<file path="src/rtl/four_bit_comparator.sv">
// four_bit_comparator
// Registered magnitude comparator for two WIDTH-bit operands. It reports
// equal, greater or less, and returns the larger and smaller operand.
// Operands are captured on an in_valid edge, and the result appears one
// edge later together with a one-cycle out_valid strobe.
//
// Optional feature macro: BIT4_CMP_SIGNED_EN
//   defined   - signed_mode selects a two's-complement compare per sample
//   undefined - the compare is always unsigned and signed_mode is ignored
module four_bit_comparator #(
    parameter int WIDTH = 4
) (
    input  logic             clk,
    input  logic             rst_n,
    input  logic             in_valid,
    input  logic             signed_mode,
    input  logic [WIDTH-1:0] a,
    input  logic [WIDTH-1:0] b,
    output logic             out_valid,
    output logic             equal,
    output logic             greater,
    output logic             less,
    output logic [WIDTH-1:0] max_out,
    output logic [WIDTH-1:0] min_out
);

    localparam int MSB = WIDTH - 1;

    logic [WIDTH-1:0] a_q, a_d;
    logic [WIDTH-1:0] b_q, b_d;
    logic             pend_q, pend_d;

    logic             cmp_gt, cmp_lt;

    logic             out_valid_q, out_valid_d;
    logic             equal_q, equal_d;
    logic             greater_q, greater_d;
    logic             less_q, less_d;
    logic [WIDTH-1:0] max_q, max_d;
    logic [WIDTH-1:0] min_q, min_d;

`ifdef BIT4_CMP_SIGNED_EN
    logic             sgn_q, sgn_d;

    // Capture the compare mode alongside the operands it applies to
    always_comb begin
        sgn_d = sgn_q;
        if (in_valid) begin
            sgn_d = signed_mode;
        end
    end

    // Mode register, cleared by the asynchronous reset
    always_ff @(posedge clk or negedge rst_n) begin
        if (!rst_n) begin
            sgn_q <= 1'b0;
        end else begin
            sgn_q <= sgn_d;
        end
    end
`else
    logic unused_signed_mode;
    assign unused_signed_mode = signed_mode;
`endif

    // Operand capture: hold the last operands while in_valid is low
    always_comb begin
        a_d    = a_q;
        b_d    = b_q;
        pend_d = in_valid;
        if (in_valid) begin
            a_d = a;
            b_d = b;
        end
    end

    // Input stage registers; pend_q marks a captured sample awaiting its result
    always_ff @(posedge clk or negedge rst_n) begin
        if (!rst_n) begin
            a_q    <= '0;
            b_q    <= '0;
            pend_q <= 1'b0;
        end else begin
            a_q    <= a_d;
            b_q    <= b_d;
            pend_q <= pend_d;
        end
    end

    // MSB-first cascade: the first differing bit decides, and a sign override
    // flips the decision when the MSBs differ in signed mode
    always_comb begin
        logic decided;
        cmp_gt  = 1'b0;
        cmp_lt  = 1'b0;
        decided = 1'b0;
        for (int i = MSB; i >= 0; i--) begin
            if (!decided && (a_q[i] != b_q[i])) begin
                decided = 1'b1;
                cmp_gt  = a_q[i];
                cmp_lt  = b_q[i];
            end
        end
`ifdef BIT4_CMP_SIGNED_EN
        if (sgn_q && (a_q[MSB] != b_q[MSB])) begin
            cmp_gt = b_q[MSB];
            cmp_lt = a_q[MSB];
        end
`endif
    end

    // Result selection: update only for a pending sample, otherwise hold
    always_comb begin
        out_valid_d = pend_q;
        equal_d     = equal_q;
        greater_d   = greater_q;
        less_d      = less_q;
        max_d       = max_q;
        min_d       = min_q;
        if (pend_q) begin
            equal_d   = !(cmp_gt || cmp_lt);
            greater_d = cmp_gt;
            less_d    = cmp_lt;
            max_d     = cmp_lt ? b_q : a_q;
            min_d     = cmp_lt ? a_q : b_q;
        end
    end

    // Output registers give a glitch-free, sampled result
    always_ff @(posedge clk or negedge rst_n) begin
        if (!rst_n) begin
            out_valid_q <= 1'b0;
            equal_q     <= 1'b0;
            greater_q   <= 1'b0;
            less_q      <= 1'b0;
            max_q       <= '0;
            min_q       <= '0;
        end else begin
            out_valid_q <= out_valid_d;
            equal_q     <= equal_d;
            greater_q   <= greater_d;
            less_q      <= less_d;
            max_q       <= max_d;
            min_q       <= min_d;
        end
    end

    assign out_valid = out_valid_q;
    assign equal     = equal_q;
    assign greater   = greater_q;
    assign less      = less_q;
    assign max_out   = max_q;
    assign min_out   = min_q;

endmodule

</file>
<file path="config.mk">
export PLATFORM = asap7
export DESIGN_NAME = four_bit_comparator
export DESIGN_NICKNAME = d
export VERILOG_FILES = /design/src/rtl/four_bit_comparator.sv
export SDC_FILE = /design/constraint.sdc
export NUM_CORES = 1
export LEC_CHECK = 0
export BUFFER_PORTS_ARGS = -buffer_cell BUFx2_ASAP7_75t_R
export CORE_AREA = 0.8 0.8 6.3 6.5
export CORNER = TC
export CTS_CLUSTER_DIAMETER = 40
export DETAILED_ROUTE_END_ITERATION = 8
export DIE_AREA = 0 0 7.1 7.3
export GPL_TIMING_DRIVEN = 1
export PLACE_DENSITY = 0.79
export SLEW_MARGIN = 0
export SYNTH_ARGS = -nofsm -noshare
export SYNTH_HDL_FRONTEND = slang
export SYNTH_SLANG_ARGS = --single-unit
</file>
<file path="constraint.sdc">
# times in ps, capacitances in fF
create_clock -name clk -period 318 [get_ports clk]
set_input_delay 47.7 -clock clk [delete_from_list [all_inputs] [get_ports clk]]
set_output_delay 47.7 -clock clk [all_outputs]
set_load 5 [all_outputs]
</file>
* Yosys cells after proc, flatten, opt, wreduce, memory -nomap -nowiden *
Index checks and enable logic that the tools add are counted.

operators by class
  equality and inequality tests = 4
  muxes and demuxes = 13
  reduce and logical (&&, ||, !) cells = 8

operators with widths
  kind                   count
  1-bit two-way mux      11
  4-bit two-way mux      2
  1-bit zero test        4
  1-bit inequality test  4
  1-bit logical AND      3
  1-bit logical OR       1

storage, ports and cells
  flip-flop bits (word level) = 21
  bits of input ports = 12
  output and inout port bits = 12
  word-level logic and storage cells = 34

* Logic depth before layout (Yosys ltp) *
Gate-level depths: netlist of run 1.

  depth in word-level cells = 13
  gate-level depth with buffers = 6

* Worst setup path before layout of run 1 *
Ideal clock, no wire load.

  path type = reg-to-reg
  start = register a_q[3]
  end = register equal_q (netlist: equal)
  setup time = 26.0 ps
  data arrival time = 234.3 ps
  data required time = 292.0 ps
  path slack = 57.7 ps
  stages on the path, launching flop included = 7
  buffers on the path = 1
  path through = DFFASRHQNx1 AND2x2 OA21x2 AO32x1 BUFx6f OR4x1 OAI21x1

between the ends
  cells in the longest elaborated chain, start to end = 13

ends and longest elaborated chain
  what                    RTL line  text
  start, declared         29        logic [WIDTH-1:0] a_q, a_d;
  start signal, assigned  80        a_q <= '0;
  start signal, assigned  84        a_q <= a_d;
  1-bit inequality test   98        if (!decided && (a_q[i] != b_q[i])) begin
  1-bit two-way mux       98
  1-bit zero test         98
  1-bit logical AND       98
  1-bit two-way mux       98
  1-bit zero test         98
  1-bit logical AND       98
  1-bit two-way mux       98
  1-bit zero test         98
  1-bit logical AND       98
  1-bit two-way mux       98
  1-bit logical OR (*)    121       equal_d = !(cmp_gt || cmp_lt);
  1-bit zero test (*)     121
  end signal, assigned    140       equal_q <= equal_d;
  end, declared           36        logic equal_q, equal_d;

Mark *: on every way between the ends. The rest lies on a longest branch, timed or not.
A chain may end at the register's enable or synchronous reset.

* Final worst setup path of run 1 *
Ends and elaborated chain as after synthesis.

==> impl_metrics.yaml, run 1 <==
run_status:
  outcome: "finished clean"
timing:
  worst_slew_pin_slew_ps: 88.7
  rsz_0062_raised_after_global_routing: "false"
  final-max-slew-violation-count: 0
  worst_slew_margin_rel_pct: 72.3
  final-hold-violation-count: 0
  finClkSkew_ps: 4.48
  setup_viol: 0
  finalCritPeriodShare_pct: 86.4
  layout_min_cycle_time_ps: 275
  max_freq_mhz: 3640
  tns_ps: 0
pwr:
  total_leakage_power_nw: 11.8
  peakVddDrop_v: 0.00531
  finalPower_uw: 198
  p_clk_share_pct: 23.6
  seqPwrFrac_pct: 42.8
  comb_power_share_pct: 33.6
  intPower_uw: 128
  power_switching_uw: 70.0
  power.density_cell_area_nw_per_um2: 10000
  power.switching_fraction_pct: 35.3
clock_network:
  cts_tree: "built"
  cts.repair_timing.setup_buffer_count: 0
  postCtsHoldBufs: 0
  cts.root.buffer_cell: "BUFx2_ASAP7_75t_R"
  cts-buffers-inserted: 3
  insertion_delay_ps: 48
  cts_htree_levels: 1
  cts_max_path_buffers: 2
  tritoncts_num_sinks: 21
  cts.repair.resized: 0
  cts_clk_pin_slew_worst_paths_ps: 36
setup_path:
  timing.critical_path.to_type: "flip-flop"
  crit_path_cell_trace: "AND2x2, OA21x2, AO32x1, OR4x1, OAI21x1"
  critical_path_class: "flip-flop to flip-flop"
  worstReg2RegStart: "a_q[3]"
  crit-reg2reg-capture: "equal"
  critical_path_rt_ps: 350
  cp.arrival_ps: 306
  beginning_of_the_critical_path: "a_q[3]"
  crit_path_max_fanout: 8
  worst_setup_path_start_kind: "flip-flop"
  max_stage_delay_ps: 87
  reg2reg_depth: 5
  ff2ff_setup_slack_ps: 43
  critPathSlowestCell: "DFFASRHQNx1_ASAP7_75t_R"
finish:
  n_fill_cell: 160
  n_antenna_cell: 0
  finalNetCount: 164
  drive_gt1_share_pct: 39.7
  area_delta_synth_final_pct: 23.9
grt:
  first_global_vias: 1051
  globalRouteOverflowTotal: 0
  grt_first_pass_wirelength_um: 417
  maximum_number_of_pins_on_one_net_before_global_route_repair: 22
  gr-usage-all-layers_pct: 6.30
yosys:
  combined_area_of_all_synthesized_cells_um2: 16.0
  seq_area_frac_synth_pct: 49.7
  synthesis.yosys.warnings: 1
  synth.distinct_cells: 27
  syn_avg_cell_area_um2: 0.148
  total_of_flip_flops_plus_latches_after_synthesis: 21
  synth_cells: 108
drt:
  routedWlPerCell_um: 1.20
  drt_pre_antenna_iters: 2
  vias: 1016
  detail_route.drc_violations: 0
  drtIter0Drc: 15
  route.final.wire_length_um: 232
  ant_nets: 0
  detail_route.vias_per_cell: 5.26
floorplanning:
  placement_rows: 21
  dieHeight_um: 7.30
  core_area_um2: 30.9
  initial_utilization_pct: 51.8
  die-width_um: 7.10
  floorplan.io_pins: 24
  die_ar_um2: 51.8
place:
  detailed_place_hpwl_um: 192
  place.port_buffers: 22
  globalplace.congestion: 0.461
min_path:
  min_path_type: "input pin to async pin"
flow_run:
  maxCapViolations: 0
## cells in the final DEF, fill, tap and decap left out, types with 2 or more instances in the layout
| cell | count |
|---|---|
| AND2x2_ASAP7_75t_R | 18 |
| AND3x1_ASAP7_75t_R | 2 |
| AO21x1_ASAP7_75t_R | 9 |
| AOI221x1_ASAP7_75t_R | 4 |
| BUFx2_ASAP7_75t_R | 25 |
| DFFASRHQNx1_ASAP7_75t_R | 21 |
| INVx1_ASAP7_75t_R | 19 |
| NAND2x1_ASAP7_75t_R | 5 |
| NOR2x1_ASAP7_75t_R | 5 |
| OA21x2_ASAP7_75t_R | 5 |
| TIEHIx1_ASAP7_75t_R | 21 |
| XNOR2x2_ASAP7_75t_R | 2 |
## layer usage
layer	wire (um)	up-vias	GRT usage [%]
M1	-	410	-
M2	79	540	11.5
M3	123	52	14.2
M4	19	14	2.13
M5	9	0	2.93
M6	0	0	0
M7	0	-	0
## worst max-delay path, delay by kind of cell (launching register included)
| family | cells | cell delay (ps) |
|---|---|---|
| DFF | 1 | 87 |
| AOI/OAI and AO/OA | 3 | 87 |
| and+or+nand+nor | 2 | 84 |
## metrics by stage
| stage | cell area [um2] | cells | utilization [%] | hold WS [ps] | worst slack (ps) |
|---|---|---|---|---|---|
| final | 19.8 | 193 | 64.1 | 4.45 | 43.3 |
| after global routing | 19.8 | 193 | 64.1 | 3.48 | 37.3 |
| after CTS | 19.8 | 193 | 64.1 | 4.65 | 43.0 |
| after detailed placement | 19.4 | 189 | 62.8 | 57.5 | 44.2 |
| after global placement | 19.4 | 189 | 62.8 | 57.2 | 47.7 |
| after floorplan | 16.9 | 128 | - | 26.5 | 57.7 |
## kinds of logic after synthesis
group	synth area share [%]
DFF	49.7
AOI/OAI and AO/OA	19.9
xor gates and xnor gates	3.01
other	0.273
adders and majority gates	0.820
buffers and inverters	8.01
and+or+nand+nor	18.3
## how the worst max path moves through the flow
stage,to,slack (ps),cells past startpoint
2_1_floorplan,equal,58,6
3_3_place_gp,equal,48,5
3_5_place_dp,equal,44,5
4_1_cts,equal,43,5
5_1_grt,equal,37,5
6_report,equal,43,5
## cells in the mapped netlist
cell type                 n  area (um2)
BUFx4_ASAP7_75t_R         1       0.102
BUFx6f_ASAP7_75t_R        1       0.146
BUFx2_ASAP7_75t_R         2       0.146
XNOR2x2_ASAP7_75t_R       2       0.321
DFFASRHQNx1_ASAP7_75t_R  21        7.96
XOR2x2_ASAP7_75t_R        1       0.160
INVx2_ASAP7_75t_R         1      0.0583
OA22x2_ASAP7_75t_R        1       0.146
AO32x1_ASAP7_75t_R        1       0.117
AO222x2_ASAP7_75t_R       1       0.175
AO22x1_ASAP7_75t_R        1       0.131
AND2x2_ASAP7_75t_R       18        1.57
NAND2x1_ASAP7_75t_R       5       0.437
AO211x2_ASAP7_75t_R       1       0.233
MAJx2_ASAP7_75t_R         1       0.131
OR2x4_ASAP7_75t_R         1       0.117
NOR2x1_ASAP7_75t_R        5       0.437
OAI21x1_ASAP7_75t_R       1       0.117
TIEHIx1_ASAP7_75t_R       1      0.0437
INVx1_ASAP7_75t_R        19       0.831
OA21x2_ASAP7_75t_R        5       0.510
AND3x1_ASAP7_75t_R        2       0.175
AOI22x1_ASAP7_75t_R       1       0.146
OR2x2_ASAP7_75t_R         1      0.0875
AO21x1_ASAP7_75t_R        9       0.787
AOI221x1_ASAP7_75t_R      4       0.816
OR4x1_ASAP7_75t_R         1       0.102
## layout make-up
type,count,area (um2),share of cell area [%]
Sequential cell,21,7.96,40.1
Multi-Input combinational cell,62,6.72,33.9
Timing Repair Buffer,23,1.69,8.53
Tap cell,42,1.22,6.18
Tie cell,21,0.919,4.63
Inverter,20,0.889,4.49
Clock buffer,4,0.423,2.13
## sequential cells by signal (all words and copies together), names as in the netlist
register,flops
greater,1
min_out,4
out_valid,1
b_q,4
a_q,4
out_valid_d,1
less,1
equal,1
max_out,4
## power by group through the flow
| stage | clock network (mW) | registers, mW | logic (mW) |
|---|---|---|---|
| floorplan | 0 | 0.0861 | 0.0543 |
| global placement | 0 | 0.0869 | 0.0661 |
| detailed placement | 0 | 0.0872 | 0.0670 |
| CTS | 0.0469 | 0.0851 | 0.0672 |
| global route | 0.0492 | 0.0858 | 0.0704 |
| finish | 0.0467 | 0.0849 | 0.0667 |
No activity file was read; power rests on OpenSTA's default activity.
==> run 2, diff against run 1 <==
==> config.mk (replaced) <==
export PLATFORM = asap7
export DESIGN_NAME = four_bit_comparator
export DESIGN_NICKNAME = d
export VERILOG_FILES = /design/src/rtl/four_bit_comparator.sv
export SDC_FILE = /design/constraint.sdc
export NUM_CORES = 1
export LEC_CHECK = 0
export ABC_AREA = 1
export BUFFER_PORTS_ARGS = -buffer_cell BUFx2_ASAP7_75t_R
export CORE_AREA = 0.8 0.8 6.5 6.7
export CORNER = TC
export CTS_CLUSTER_DIAMETER = 40
export DETAILED_ROUTE_END_ITERATION = 8
export DIE_AREA = 0 0 7.3 7.5
export GPL_TIMING_DRIVEN = 1
export PLACE_DENSITY_LB_ADDON = 0.25
export SLEW_MARGIN = 0
export SYNTH_ARGS = -nofsm -noshare
export SYNTH_HDL_FRONTEND = slang
export SYNTH_SLANG_ARGS = --single-unit
export TNS_END_PERCENT = 100
==> run 2 against run 1 <==
  * Combinational power increased by 16%
  * Die area increased by 5.6%
  * Non-clock buffer count increased by 1
  * Clock power increased by 2%
  * Clock skew increased by 1.3 ps
  * Routed wire length increased by 3.9%
  * Sequential cell count unchanged
  * Sequential share of layout area decreased by 2.0 points
  * Via count increased by 4.0%
  * Worst hold slack got worse by 1.9 ps
  * Critical path type unchanged
==> impl_metrics.yaml, run 2 <==
run_status:
  outcome: "finished clean"
yosys:
  seq_area_frac_synth_pct: 47.4
  yosysTopAreaCell: "DFFASRHQNx1_ASAP7_75t_R"
  postSynth.topFlopCell: "DFFASRHQNx1_ASAP7_75t_R"
  synthMostInstantiatedCell: "INVx1_ASAP7_75t_R"
  synth.cells.most_frequent: "INVx1_ASAP7_75t_R, DFFASRHQNx1_ASAP7_75t_R, NOR2x1_ASAP7_75t_R"
  synth_top_area_share_pct: 47.4
  synth.distinct_cells: 20
  synthesis.yosys.warnings: 1
  synth.area.top_cells: "DFFASRHQNx1_ASAP7_75t_R, AOI21x1_ASAP7_75t_R, NOR2x1_ASAP7_75t_R, AO21x1_ASAP7_75t_R, INVx1_ASAP7_75t_R"
  combined_area_of_all_synthesized_cells_um2: 16.8
  total_of_flip_flops_plus_latches_after_synthesis: 21
  syn_avg_cell_area_um2: 0.141
  synth_cells: 119
  synth_async_reset_ratio_pct: 100
floorplanning:
  placement_rows: 21
  core_area_um2: 32.1
  floorplan.io_pins: 24
  initial_utilization_pct: 52.2
  die_ar_um2: 54.8
  dieHeight_um: 7.50
  die-width_um: 7.30
timing:
  worst_slew_margin_rel_pct: 70.6
  setup_viol: 0
  final-hold-violation-count: 0
  rsz_0062_raised_after_global_routing: "false"
  post-route-worst-setup-slack_ps: 33.9
  final-max-slew-violation-count: 0
  layout_min_cycle_time_ps: 284
  finalCritPeriodShare_pct: 89.4
  max_freq_mhz: 3520
  finClkSkew_ps: 5.76
  worst_slew_pin_slew_ps: 94.0
  tns_ps: 0
clock_network:
  insertion_delay_ps: 49
  cts_clk_pin_slew_worst_paths_ps: 39
  cts.repair.resized: 0
  cts.root.buffer_cell: "BUFx2_ASAP7_75t_R"
  cts.repair_timing.setup_buffer_count: 0
  tritoncts_num_sinks: 21
  postCtsHoldBufs: 0
  cts_htree_levels: 1
  cts_tree: "built"
  cts_max_path_buffers: 2
  cts-buffers-inserted: 3
setup_path:
  timing.critical_path.to_type: "flip-flop"
  critical_path_class: "flip-flop to flip-flop"
  critical_path_rt_ps: 362
  reg2reg_depth: 7
  worst_setup_path_start_kind: "flip-flop"
  crit_path_max_fanout: 8
  cp.arrival_ps: 328
finish:
  n_antenna_cell: 0
  finalNetCount: 177
  final_cell_mix: "BUFx2_ASAP7_75t_R, INVx1_ASAP7_75t_R, DFFASRHQNx1_ASAP7_75t_R, TIEHIx1_ASAP7_75t_R, NOR2x1_ASAP7_75t_R"
  filler_free_cell_count_of_the_finished_design: 206
  area_delta_synth_final_pct: 24.3
  design_area_um2: 20.9
  layout_commonest_cell: "BUFx2_ASAP7_75t_R"
  drive_gt1_share_pct: 24.4
  n_fill_cell: 185
place:
  detailed_place_hpwl_um: 192
  globalplace.congestion: 0.460
  placed_area_um2: 20.4
  place.port_buffers: 22
  dp.cells: 202
  place_ws_ps: 39.9
grt:
  first_global_vias: 1051
  gr-usage-all-layers_pct: 6.13
  globalRouteOverflowTotal: 0
  grt_first_pass_wirelength_um: 428
  maximum_number_of_pins_on_one_net_before_global_route_repair: 22
drt:
  drt_pre_antenna_iters: 2
  routedWlPerCell_um: 1.17
  detail_route.drc_violations: 0
  ant_nets: 0
  route.final.wire_length_um: 241
  detail_route.vias_per_cell: 5.13
  vias: 1057
  drtIter0Drc: 21
pwr:
  peakVddDrop_v: 0.00459
  total_leakage_power_nw: 11.9
  power.density_cell_area_nw_per_um2: 10000
  finalPower_uw: 209
flow_run:
  maxCapViolations: 0
min_path:
  min_path_type: "input pin to async pin"
[run 2: cell count changes after synthesis, sizes merged, moves of 2 or more]
cell / previous run / this run
AOI21: 0 / 12
NOR2: 5 / 14
AND2: 18 / 5
NAND3: 0 / 5
OAI21: 1 / 5
INV: 20 / 23
OR2: 2 / 0
XOR2: 1 / 3
AOI221: 4 / 0
AO21: 9 / 12
NAND2: 5 / 11
OA21: 5 / 1
[run 2: final cells by class]
class / instances / area (um2) / area share, %
inverter: 23 / 1.02 / 4.89
timing repair buffer: 24 / 1.78 / 8.53
sequential: 21 / 7.96 / 38.2
clock buffer: 4 / 0.423 / 2.03
multi-input combinational: 71 / 7.54 / 36.1
tap: 42 / 1.22 / 5.87
tie: 21 / 0.919 / 4.40
[run 2: power breakdown]
group | internal [mW] | total, mW | switching, mW
sequential | 0.0757 | 0.0835 | 0.00780
clock | 0.0229 | 0.0477 | 0.0248
combinational | 0.0287 | 0.0776 | 0.0489
[run 2: kinds of logic (layout without fill, tap and decap cells)]
group | after synthesis | in the layout | share of synthesized area, %
AOI/OAI and AO/OA | 31 | 31 | 19.6
other | 1 | 21 | 0.261
DFF | 21 | 21 | 47.4
xor gates and xnor gates | 4 | 4 | 4.00
buffers and inverters | 26 | 51 | 7.38
and+or+nand+nor | 36 | 36 | 21.3
[run 2: worst max-delay path: stages, from the launching register on]
cell and delay (ps):
DFFASRHQNx1_ASAP7_75t_R 81, INVx1_ASAP7_75t_R 30, NAND2x1_ASAP7_75t_R 19, AOI21x1_ASAP7_75t_R 14, AOI21x1_ASAP7_75t_R 50, OAI21x1_ASAP7_75t_R 49
NAND2x1_ASAP7_75t_R 23, AOI21x1_ASAP7_75t_R 11
[run 2: worst paths after layout]
kind	to	startpoint	slack [ps]
worst max-delay path	max_out[0]	b_q[2]	34
worst min register to register	min_out[3]	min_out[3]	66
max in group asynchronous	max_out[1]	rst_n	288
worst max register to register	max_out[0]	b_q[2]	34
worst min-delay path	b_q[1]	rst_n	3
min in group clk	b_q[1]	b[1]	9
[run 2: per-layer routing]
layer	track usage (%)	wire (um)
M2	12.2	87
M3	13.2	128
M4	2.15	16
M5	2.30	9
M6	0	0
M7	0	0
[run 2: stage by stage]
| step | utilization [%] | hold slack (ps) |
|---|---|---|
| after floorplan | - | 26.5 |
| after global placement | 63.6 | 63.2 |
| after detailed placement | 63.6 | 64.4 |
| after CTS | 64.9 | 3.34 |
| after global routing | 64.9 | 2.71 |
| final | 64.9 | 2.57 |
==> run 3, diff against run 2 <==
--- a/config.mk
+++ b/config.mk
@@ -14,6 +14,7 @@
 export DIE_AREA = 0 0 7.3 7.5
 export GPL_TIMING_DRIVEN = 1
 export PLACE_DENSITY_LB_ADDON = 0.25
+export RECOVER_POWER = 100
 export SLEW_MARGIN = 0
 export SYNTH_ARGS = -nofsm -noshare
 export SYNTH_HDL_FRONTEND = slang
==> run 3 against run 2 <==
  * Sequential share of layout area is essentially flat
  * Critical path depth did not move
  * Die area unchanged
  * Cell count is the same
  * Sequential power about the same
  * First-iteration DRC count is 19% higher
  * Total power about the same
  * Non-clock buffer count is the same
==> impl_metrics.yaml, run 3 (synthesis gave the netlist of run 2 again) <==
run_status:
  outcome: "finished clean"
grt:
  gr-usage-all-layers_pct: 6.13
  maximum_number_of_pins_on_one_net_before_global_route_repair: 22
  first_global_vias: 1051
  globalRouteOverflowTotal: 0
  grt_first_pass_wirelength_um: 428
setup_path:
  ff2ff_setup_slack_ps: 33
  cp.arrival_ps: 329
  critPathSlowestCell: "DFFASRHQNx1_ASAP7_75t_R"
  reg2reg_depth: 7
  worstReg2RegStart: "a_q[3]"
  crit-reg2reg-capture: "max_out[0]"
  critical_path_class: "flip-flop to flip-flop"
  timing.critical_path.to_type: "flip-flop"
  endpoint: "max_out[0]"
  critical_path_rt_ps: 362
  path_common_cell: "AOI21x1_ASAP7_75t_R"
  crit_path_cell_trace: "BUFx2, NAND2x1, AOI21x1, AOI21x1, OAI21x1, NAND2x1, AOI21x1"
  max_stage_delay_ps: 73
  beginning_of_the_critical_path: "a_q[3]"
  worst-path-buf-inv: 1
  crit_family: "compound AO/OA/AOI/OAI gates"
  crit_path_max_fanout: 8
  cp_num_cells: 7
  worst_setup_path_start_kind: "flip-flop"
flow_run:
  maxCapViolations: 0
timing:
  rsz_0062_raised_after_global_routing: "false"
  finalCritPeriodShare_pct: 89.5
  tns_ps: 0
  worst_slew_margin_rel_pct: 70.6
  final-max-slew-violation-count: 0
  worst_slew_pin_slew_ps: 94.0
  max_freq_mhz: 3510
  final-hold-violation-count: 0
  finClkSkew_ps: 5.80
  layout_min_cycle_time_ps: 285
  hold_ws_ps: 2.36
  setup_viol: 0
drt:
  detailroute.wirelength.m3_um: 128
  detail_route.vias_per_cell: 5.13
  route.top_layer_used: "M5"
  route.m4.wl_um: 16
  drtIter0Drc: 25
  m2_length_um: 86
  drt_pre_antenna_iters: 2
  detail_route.drc_violations: 0
  ant_nets: 0
  routedWlPerCell_um: 1.17
  route.final.wire_length_um: 241
  vias: 1057
floorplanning:
  die-width_um: 7.30
  core_area_um2: 32.1
  die_ar_um2: 54.8
  floorplan.io_pins: 24
  placement_rows: 21
  initial_utilization_pct: 52.2
  dieHeight_um: 7.50
finish:
  final_core_utilization_pct: 64.9
  n_antenna_cell: 0
  area_delta_synth_final_pct: 24.2
  finalNetCount: 177
  final_cell_mix: "BUFx2_ASAP7_75t_R, INVx1_ASAP7_75t_R, DFFASRHQNx1_ASAP7_75t_R, TIEHIx1_ASAP7_75t_R, NOR2x1_ASAP7_75t_R"
  n_fill_cell: 186
  drive_gt1_share_pct: 24.4
  layout_commonest_cell: "BUFx2_ASAP7_75t_R"
clock_network:
  cts-buffers-inserted: 3
  insertion_delay_ps: 49
  cts_htree_levels: 1
  cts.root.buffer_cell: "BUFx2_ASAP7_75t_R"
  cts.repair_timing.setup_buffer_count: 0
  cts_clk_pin_slew_worst_paths_ps: 39
  cts_max_path_buffers: 2
  postCtsHoldBufs: 0
  tritoncts_num_sinks: 21
  cts.repair.resized: 0
  cts_tree: "built"
pwr:
  power.density_cell_area_nw_per_um2: 10000
  peakVddDrop_v: 0.00459
  total_leakage_power_nw: 11.9
  finalPower_uw: 209
place:
  place.port_buffers: 22
  detailed_place_hpwl_um: 192
  globalplace.congestion: 0.460
min_path:
  min_path_type: "input pin to async pin"
run 3: worst min-delay path by stage:
stage | from | end | slack [ps] | depth (start not counted)
2_1_floorplan | rst_n | a_q[0] | 27 | 0
3_3_place_gp | rst_n | b_q[0] | 63 | 1
3_5_place_dp | rst_n | b_q[0] | 64 | 1
4_1_cts | rst_n | b_q[1] | 3 | 1
5_1_grt | rst_n | b_q[1] | 3 | 1
6_report | rst_n | b_q[1] | 2 | 1
run 3: per-stage QoR:
stage          cell area, um2  std cells  setup WS, ps
2_1_floorplan            17.7        139          49.8
3_3_place_gp             20.4        202          43.2
3_5_place_dp             20.4        202          39.9
4_1_cts                  20.9        206          34.8
5_1_grt                  20.8        206          21.4
6_report                 20.8        206          33.3
run 3: routing by layer:
metal / global-route usage, % / vias to the layer above
M1: - / 434
M2: 12.2 / 570
M3: 13.2 / 40
M4: 2.15 / 13
M5: 2.30 / 0
M6: 0 / 0
M7: 0 / -
run 3: power breakdown:
| part | total [mW] | switching [mW] | internal [mW] |
|---|---|---|---|
| registers | 0.0835 | 0.00779 | 0.0757 |
| logic | 0.0774 | 0.0489 | 0.0285 |
| clock network | 0.0478 | 0.0249 | 0.0229 |
run 3: cell type report:
class | count | area, um2 | area share (%)
Sequential cell | 21 | 7.96 | 38.2
Inverter | 23 | 1.02 | 4.90
Tap cell | 42 | 1.22 | 5.87
Tie cell | 21 | 0.919 | 4.41
Multi-Input combinational cell | 71 | 7.54 | 36.2
Timing Repair Buffer | 24 | 1.76 | 8.46
Clock buffer | 4 | 0.423 | 2.03
